<file path="src/rtl/data_mem_dma_if.sv">
// Memory-port bundle between the DMA engine (master) and the single-port data_mem (slave).
interface data_mem_dma_if #(
    parameter int AW = 8
);
    logic [AW-1:0] mem_addr;
    logic          mem_rd;
    logic          mem_wr;
    logic [7:0]    mem_wdata;
    logic [7:0]    mem_rdata;

    modport master (
        output mem_addr, mem_rd, mem_wr, mem_wdata,
        input  mem_rdata
    );

    modport slave (
        input  mem_addr, mem_rd, mem_wr, mem_wdata,
        output mem_rdata
    );
endinterface

</file>
<file path="src/rtl/data_mem_dma.sv">
// Block COPY / FILL engine for data_mem; every output is a register loaded with the
// value it must carry in the state being entered.
module data_mem_dma #(
    parameter int AW = 8,
    parameter int LW = AW + 1
) (
    input  logic                 clk,
    input  logic                 rst_n,
    input  logic                 start,
    input  logic                 mode,
    input  logic [AW-1:0]        src_addr,
    input  logic [AW-1:0]        dst_addr,
    input  logic [LW-1:0]        len,
    input  logic [7:0]           fill_val,
    output logic                 busy,
    output logic                 done,
    output logic [LW-1:0]        count,
    data_mem_dma_if.master       mem
);

    typedef enum logic [2:0] {IDLE, RD, WR, FILL, DONE} state_t;

    state_t        state;
    logic [AW-1:0] src_ptr;
    logic [AW-1:0] dst_ptr;
    logic [LW-1:0] remaining;
    logic [7:0]    fill_reg;

    // mem_wdata doubles as the byte buffer: loaded from mem_rdata on leaving RD, it
    // holds the copied byte for exactly the WR cycle and is zero elsewhere.
    always_ff @(posedge clk or negedge rst_n) begin
        if (!rst_n) begin
            state         <= IDLE;
            src_ptr       <= '0;
            dst_ptr       <= '0;
            remaining     <= '0;
            fill_reg      <= '0;
            count         <= '0;
            busy          <= 1'b0;
            done          <= 1'b0;
            mem.mem_addr  <= '0;
            mem.mem_rd    <= 1'b0;
            mem.mem_wr    <= 1'b0;
            mem.mem_wdata <= '0;
        end else begin
            done <= 1'b0;
            case (state)
                IDLE: begin
                    if (start) begin
                        src_ptr   <= src_addr;
                        dst_ptr   <= dst_addr;
                        remaining <= len;
                        fill_reg  <= fill_val;
                        count     <= '0;
                        if (len == '0) begin
                            state <= DONE;
                            done  <= 1'b1;
                        end else if (!mode) begin
                            state        <= RD;
                            busy         <= 1'b1;
                            mem.mem_rd   <= 1'b1;
                            mem.mem_addr <= src_addr;
                        end else begin
                            state         <= FILL;
                            busy          <= 1'b1;
                            mem.mem_wr    <= 1'b1;
                            mem.mem_addr  <= dst_addr;
                            mem.mem_wdata <= fill_val;
                        end
                    end
                end
                RD: begin
                    src_ptr       <= src_ptr + 1'b1;
                    state         <= WR;
                    mem.mem_rd    <= 1'b0;
                    mem.mem_wr    <= 1'b1;
                    mem.mem_addr  <= dst_ptr;
                    mem.mem_wdata <= mem.mem_rdata;
                end
                WR, FILL: begin
                    dst_ptr   <= dst_ptr + 1'b1;
                    count     <= count + 1'b1;
                    remaining <= remaining - 1'b1;
                    if (remaining == LW'(1)) begin
                        state         <= DONE;
                        busy          <= 1'b0;
                        done          <= 1'b1;
                        mem.mem_rd    <= 1'b0;
                        mem.mem_wr    <= 1'b0;
                        mem.mem_addr  <= '0;
                        mem.mem_wdata <= '0;
                    end else if (state == WR) begin
                        state         <= RD;
                        mem.mem_wr    <= 1'b0;
                        mem.mem_rd    <= 1'b1;
                        mem.mem_addr  <= src_ptr;
                        mem.mem_wdata <= '0;
                    end else begin
                        mem.mem_addr  <= dst_ptr + 1'b1;
                        mem.mem_wdata <= fill_reg;
                    end
                end
                DONE: state <= IDLE;
                default: state <= IDLE;
            endcase
        end
    end

endmodule

</file>
<file path="src/flat_wrapper.sv">
// flat-port wrapper written by rule: the top's interface ports become plain ports
module data_mem_dma_flat 
#(
    parameter int AW = 8,
    parameter int LW = AW + 1
)
  (clk, rst_n, start, mode, src_addr, dst_addr, len, fill_val, busy, done, count, mem_mem_addr, mem_mem_rd, mem_mem_wr, mem_mem_wdata, mem_mem_rdata);
  data_mem_dma_if #(.AW(AW)) mem_i ();
  input  logic clk;
  input  logic rst_n;
  input  logic start;
  input  logic mode;
  input  logic [AW-1:0] src_addr;
  input  logic [AW-1:0] dst_addr;
  input  logic [LW-1:0] len;
  input  logic [7:0] fill_val;
  output logic busy;
  output logic done;
  output logic [LW-1:0] count;
  output wire logic [$bits(mem_i.mem_addr)-1:0] mem_mem_addr;
  output wire logic [$bits(mem_i.mem_rd)-1:0] mem_mem_rd;
  output wire logic [$bits(mem_i.mem_wr)-1:0] mem_mem_wr;
  output wire logic [$bits(mem_i.mem_wdata)-1:0] mem_mem_wdata;
  input wire logic [$bits(mem_i.mem_rdata)-1:0] mem_mem_rdata;
  assign mem_mem_addr = mem_i.mem_addr;
  assign mem_mem_rd = mem_i.mem_rd;
  assign mem_mem_wr = mem_i.mem_wr;
  assign mem_mem_wdata = mem_i.mem_wdata;
  assign mem_i.mem_rdata = mem_mem_rdata;
  data_mem_dma #(.AW(AW), .LW(LW)) u_core (.clk(clk), .rst_n(rst_n), .start(start), .mode(mode), .src_addr(src_addr), .dst_addr(dst_addr), .len(len), .fill_val(fill_val), .busy(busy), .done(done), .count(count), .mem(mem_i));
endmodule
</file>
<file path="config.mk">
export PLATFORM = asap7
export DESIGN_NAME = data_mem_dma_flat
export DESIGN_NICKNAME = d
export VERILOG_FILES = /design/src/rtl/data_mem_dma_if.sv /design/src/rtl/data_mem_dma.sv /design/src/flat_wrapper.sv
export SDC_FILE = /design/constraint.sdc
export NUM_CORES = 1
export LEC_CHECK = 0
export ABC_CLOCK_PERIOD_IN_PS = 510
export BUFFER_PORTS_ARGS = -buffer_cell BUFx2_ASAP7_75t_R
export CAP_MARGIN = 10
export CORE_ASPECT_RATIO = 1.25
export CORE_UTILIZATION = 55
export CORNER = WC
export CTS_BUF_LIST = BUFx8_ASAP7_75t_R
export CTS_CLUSTER_SIZE = 24
export DETAILED_ROUTE_END_ITERATION = 12
export HOLD_SLACK_MARGIN = 3.0
export MAX_ROUTING_LAYER = M5
export PLACE_DENSITY = 0.85
export RECOVER_POWER = 100
export SYNTH_ARGS = -nofsm -noshare
export SYNTH_HDL_FRONTEND = slang
export SYNTH_SLANG_ARGS = --single-unit
</file>
<file path="constraint.sdc">
# times in ps, capacitances in fF
create_clock -name clk -period 510 [get_ports clk]
set_input_delay 25.5 -clock clk [delete_from_list [all_inputs] [get_ports clk]]
set_output_delay 25.5 -clock clk [all_outputs]
set_load 10 [all_outputs]
</file>
==> qor.csv, run 1 <==
stage;metric;value;unit
sta;period_share;92.5;%
drt;vias;4780;
setup_path;setup.worst_path.start;u_core.state[2];
global_routing;overflow;0;
cells_and_area;drive_gt1_share;32.7;%
drt;dr.pass1.iters;4;
cts;cts_sinks;65;
cts;postCtsHoldBufs;29;
sta;worstMarginPinSlew;330;ps
cells_and_area;syn_to_final_growth;23.3;%
cells_and_area;nNetsFinal;640;
sta;fmax;2.12;GHz
setup_path;crit_fanout;17;
cts;clock_tree.root_cell;BUFx8;
synth;synthDistinctLibCells;37;
cells_and_area;mostFrequentLayoutCells;113 x BUFx2, 71 x INVx1, 65 x DFFASRHQNx1, 65 x TIEHIx1, 43 x AO21x1;
synth;yosysSeqAreaShare;42.0;%
setup_path;slowest_delay;94;ps
drt;ant_nets;0;
run;cap_violations;0;
sta;finClkSkew;3.98;ps
sta;final_max_slew_viol_count;48;
place;place.gp.congestion;0.639;
synth;synthTopCellsByArea;DFFASRHQNx1 42%, AO21x1 6.4%, INVx1 5.2%;
pwr;p_per_area;11200;mW/mm2
cells_and_area;final_common_cell;BUFx2;
floorplanning;core_area;104;um2
setup_path;crit_arrival;511;ps
status;violations;max-slew violations;
sta;finalCriticalPeriod;472;ps
floorplanning;initial_utilization;56.3;%
setup_path;critical_path_class;reg2reg;
setup_path;path_delay_family;buffers and inverters;
global_routing;grt_usage;13.8;%
synth;yosysTopAreaCell;DFFASRHQNx1;
cts;insertion_delay;75;ps
global_routing;grt_pass1_vias;4485;
drt;remaining_drc_errors;0;
floorplanning;num_rows;42;
place;portBuffers;73;
min_path;hp-start;len[6];
drt;wl_per_cell;1.86;um
synth;syn_area_per_cell;0.135;um2
synth;async_reset_ff_share;100;%
min_path;hold_class;in2reg;
drt;wirelength;1270;um
floorplanning;ios;74;
sta;final-hold-violation-count;0;
sta;setup_tns;0;ps
pwr;power.total;810;uW
pwr;vdd_drop_max;0.00595;V
setup_path;cp_data_required_time;550;ps
sta;setup_viol;0;
sta;slew_headroom;-3.00;%
sta;rsz0062_at_grt;false;
pwr;leakage;660;nW
synth;syn-cell-area;58.7;um2
floorplanning;die_area;152;um2
setup_path;cp_num_buf_inv;2;
setup_path;endpoint;u_core.mem.mem_wdata[2];
synth;ys_seq_elements;65;
cts;cts_resized;0;
setup_path;end_kind;flop;
cts;cts_buffer_depth;2;
cts;cts_buffers;9;
floorplanning;die_height;13.5;um
synth;synth_top_area_share;42.0;%
cells_and_area;insertedDiodeCount;0;
status;status;complete, but fails checks;
cts;path_clk_slew;21;ps
place;hpwl;940;um
setup_path;reg2reg_to;u_core.mem.mem_wdata[2];
cts;post-cts-setup-buffers;0;
cts;h-tree-depth;3;
cells_and_area;reg_top3;u_core.count (9), u_core.remaining (9);
drt;drtIter0Drc;136;
setup_path;path_cells;BUFx3, NAND2x1, NOR2x1, BUFx2, AOI211x1, AOI22x1;
setup_path;r2r-start;u_core.state[2];
setup_path;slowest_stage;NOR2x1;
floorplanning;die_x;11.2;um
setup_path;crit_cells;6;
global_routing;grt_pass1_wl;2070;um
setup_path;r2r_slack;38;ps
setup_path;start_kind;flop;
synth;ys_warn_count;1;
synth;syn_inst;433;
synth;synth_top_flop_cell;DFFASRHQNx1;
global_routing;grt_start_max_net_pins;48;
drt;vias_per_cell;7.00;
cts;tritoncts;built;
setup_path;reg2reg_depth;6;
worst min path at each step:
stage                     depth (start not counted)  slack [ps]                   to
after floorplan                                   0          -3          u_core.busy
final                                             4           6  u_core.remaining[6]
after global placement                            3          61  u_core.remaining[6]
after global routing                              2           4    u_core.src_ptr[5]
after CTS                                         4           4  u_core.remaining[6]
after detailed placement                          3          62  u_core.remaining[6]
Yosys cell counts (all sizes together), types with 13 or more instances:
| cell type | instances |
|---|---|
| AND2 | 17 |
| OR3 | 20 |
| NAND2 | 17 |
| AOI22 | 16 |
| NOR2 | 14 |
| INV | 71 |
| DFFASRHQN | 65 |
| AO32 | 13 |
| OR2 | 20 |
| AO21 | 44 |
| AND3 | 23 |
| BUF | 29 |
power by group:
group | leakage (nW) | internal [mW] | switching, mW
Clock | 44.7 | 0.0682 | 0.0417
Combinational | 465 | 0.193 | 0.264
Sequential | 150 | 0.192 | 0.0515
Total | 660 | 0.453 | 0.357
stage by stage:
step	setup WS [ps]	hold WS, ps	instances	area (um2)	utilization (%)
4_1_cts	53.1	4.31	683	72.4	69.6
6_report	38.3	6.32	683	72.3	69.5
5_1_grt	21.0	3.96	683	72.3	69.5
2_1_floorplan	88.9	-2.75	497	61.5	-
3_5_place_dp	52.4	61.9	639	67.9	65.2
3_3_place_gp	67.9	60.9	639	67.9	65.2
worst reg2reg max path: stages, from the launching register on:
cell and delay, ps:
DFFASRHQNx1 81, BUFx3 53, NAND2x1 40, NOR2x1 94
BUFx2 90, AOI211x1 51, AOI22x1 28
logic make-up (layout without fill, tap and decap cells):
| group | after synthesis | in the layout | share of synthesized area [%] |
|---|---|---|---|
| other | 1 | 65 | 0.0746 |
| and+or+nand+nor | 128 | 128 | 20.0 |
| xor gates and xnor gates | 5 | 5 | 1.39 |
| DFF | 65 | 65 | 42.0 |
| buffers and inverters | 100 | 202 | 9.45 |
| AOI/OAI and AO/OA | 134 | 134 | 27.0 |
metal layers:
layer | wire, um | track usage [%] | up-vias
M7 | 0 | - | -
M6 | 0 | - | 0
M5 | 56 | 4.03 | 0
M4 | 143 | 1.86 | 58
M3 | 649 | 22.6 | 389
M2 | 417 | 23.0 | 2569
M1 | - | - | 1764
cell type report:
class | count | area, um2
clock buffer | 13 | 2.27
tap | 84 | 2.45
clock inverter | 2 | 0.131
tie | 65 | 2.84
timing repair buffer | 116 | 8.50
inverter | 71 | 3.11
multi-input combinational | 267 | 28.4
fill | 562 | 31.8
sequential | 65 | 24.6
Power figures use the tool's default switching activity.
==> run 2: changes to the inputs <==
--- a/config.mk
+++ b/config.mk
@@ -8,7 +8,7 @@
 export ABC_CLOCK_PERIOD_IN_PS = 510
 export BUFFER_PORTS_ARGS = -buffer_cell BUFx2_ASAP7_75t_R
 export CAP_MARGIN = 10
-export CORE_ASPECT_RATIO = 1.25
+export CORE_ASPECT_RATIO = 1.1
 export CORE_UTILIZATION = 55
 export CORNER = WC
 export CTS_BUF_LIST = BUFx8_ASAP7_75t_R
==> qor.csv, run 2 (same netlist as run 1, synthesis figures left out) <==
stage;metric;value;unit;change
drt;dr.pass1.iters;4;;unchanged
pwr;leakage;658;nW;-0.28%
cells_and_area;mostFrequentLayoutCells;115 x BUFx2, 72 x INVx1, 65 x DFFASRHQNx1, 65 x TIEHIx1, 43 x AO21x1;;
floorplanning;num_rows;39;;-7.1%
cells_and_area;nNetsFinal;641;;+0.16%
sta;fmax;2.14;GHz;+0.88%
setup_path;start_kind;flop;;
global_routing;grt_pass1_wl;2110;um;+1.8%
global_routing;grt_start_max_net_pins;46;;-4.2%
sta;final_max_slew_viol_count;17;;-65%
cells_and_area;regArea;24.6;um2;unchanged
run;cap_violations;0;;unchanged
drt;remaining_drc_errors;0;;unchanged
cells_and_area;syn_to_final_growth;22.9;%;
floorplanning;core_area;103;um2;-1.1%
cells_and_area;final_cells;678;;-0.73%
setup_path;crit_arrival;514;ps;+2 ps
drt;vias;4826;;+0.96%
cells_and_area;n_fill_cell;542;;-3.6%
drt;ant_nets;0;;unchanged
floorplanning;initial_utilization;57.0;%;+0.65 points
drt;vias_per_cell;7.12;;+1.7%
sta;finalCriticalPeriod;468;ps;-4.14 ps
status;status;complete, but fails checks;;
sta;finClkSkew;4.65;ps;+0.669 ps
cts;cts_sinks;65;;unchanged
pwr;vdd_drop_max;0.00487;V;-18%
setup_path;r2r_slack;42;ps;+4 ps
cts;insertion_delay;75;ps;about the same
sta;holdWs;6.96;ps;+0.644 ps
sta;final-hold-violation-count;0;;unchanged
floorplanning;ios;74;;unchanged
cts;tritoncts;built;;
floorplanning;die_height;12.8;um;-5.3%
setup_path;critical_path_class;reg2reg;;
global_routing;overflow;0;;unchanged
pwr;p_per_area;11200;mW/mm2;+0.26%
drt;wl_per_cell;1.96;um;+5.4%
cts;h-tree-depth;3;;unchanged
min_path;hold_class;in2reg;;
sta;period_share;91.7;%;-0.81 points
setup_path;cp_data_required_time;556;ps;+6 ps
setup_path;end_kind;flop;;
floorplanning;die_area;152;um2;-0.13%
place;hpwl;963;um;+2.4%
global_routing;grt_usage;14.0;%;+0.23 points
setup_path;crit_fanout;14;;-3
cells_and_area;insertedDiodeCount;0;;unchanged
cts;path_clk_slew;22;ps;about the same
place;portBuffers;73;;unchanged
cells_and_area;final_common_cell;BUFx2;;
sta;rsz0062_at_grt;false;;
drt;wirelength;1330;um;+4.7%
drt;drtIter0Drc;138;;+1.5%
place;place.gp.congestion;0.630;;-1.4%
cts;cts_buffer_depth;2;;unchanged
sta;worstMarginPinSlew;324;ps;-5.36 ps
sta;setup_tns;0;ps;unchanged
sta;slew_headroom;-1.32;%;+1.7 points
cts;cts_buffers;9;;unchanged
cts;clock_tree.root_cell;BUFx8;;
cts;cts_resized;0;;unchanged
place;dp.cells;633;;-0.94%
global_routing;grt_pass1_vias;4429;;-1.2%
floorplanning;die_x;11.8;um;+5.4%
status;violations;max-slew violations;;
cells_and_area;reg_top3;u_core.count (9), u_core.remaining (9);;
cells_and_area;multi_input_area;28.4;um2;unchanged
sta;setup_viol;0;;unchanged
cells_and_area;drive_gt1_share;32.7;%;-0.055 points
## run 2: power breakdown
group	total, mW	switching, mW	leakage (nW)	internal [mW]
sequential	0.243	0.0516	150	0.192
clock	0.107	0.0434	42.1	0.0635
combinational	0.460	0.266	465	0.193
## run 2: final cells by class
class,count,area share (%)
multi-input combinational,267,39.3
inverter,71,4.31
timing repair buffer,117,11.9
clock buffer,12,2.91
sequential,65,34.2
clock inverter,3,0.263
tap,78,3.16
tie,65,3.94
## run 2: through the flow
step | setup WS (ps) | power [mW] | util [%] | cell area, um2
detailed placement | 59.7 | 0.699 | 65.8 | 67.8
finish | 42.4 | 0.810 | 70.0 | 72.1
global route | 26.2 | 0.834 | 70.0 | 72.1
CTS | 58.8 | 0.807 | 70.1 | 72.2
floorplan | 88.9 | 0.641 | - | 61.5
global placement | 66.7 | 0.690 | 65.8 | 67.8
## run 2: timing repair
action / CTS / global route
endpoints found under the hold margin: 72 / 1
hold buffers: 29 / 1
setup endpoints to repair: 0 / 0
setup buffers: 0 / 0
## run 2: critical path, cell delays in order (launching register included)
cell	delay (ps)
DFFASRHQNx1	82
BUFx3	53
NAND2x1	41
NOR2x1	83
BUFx2	78
AND5x1	66
AO221x1	31
## run 2: path summary, 6_finish.rpt
path / start / to / cells after the start
setup / recovery: u_core.state[2] / u_core.src_ptr[6] / 6
hold reg to reg: u_core.mem.mem_wdata[4] / u_core.mem.mem_wdata[4] / 1
setup reg to reg: u_core.state[2] / u_core.src_ptr[6] / 6
max in group asynchronous: rst_n / u_core.src_ptr[4] / 3
min in group asynchronous: rst_n / u_core.count[7] / 2
hold / removal: len[6] / u_core.remaining[6] / 4
## run 2: layer usage
layer	track usage, %	vias to the layer above	routed length [um]
M2	24.6	2612	448
M4	2.42	69	145
M5	2.83	0	42
M3	22.5	379	689
M6	-	0	0
M1	-	1766	-
M7	-	-	0
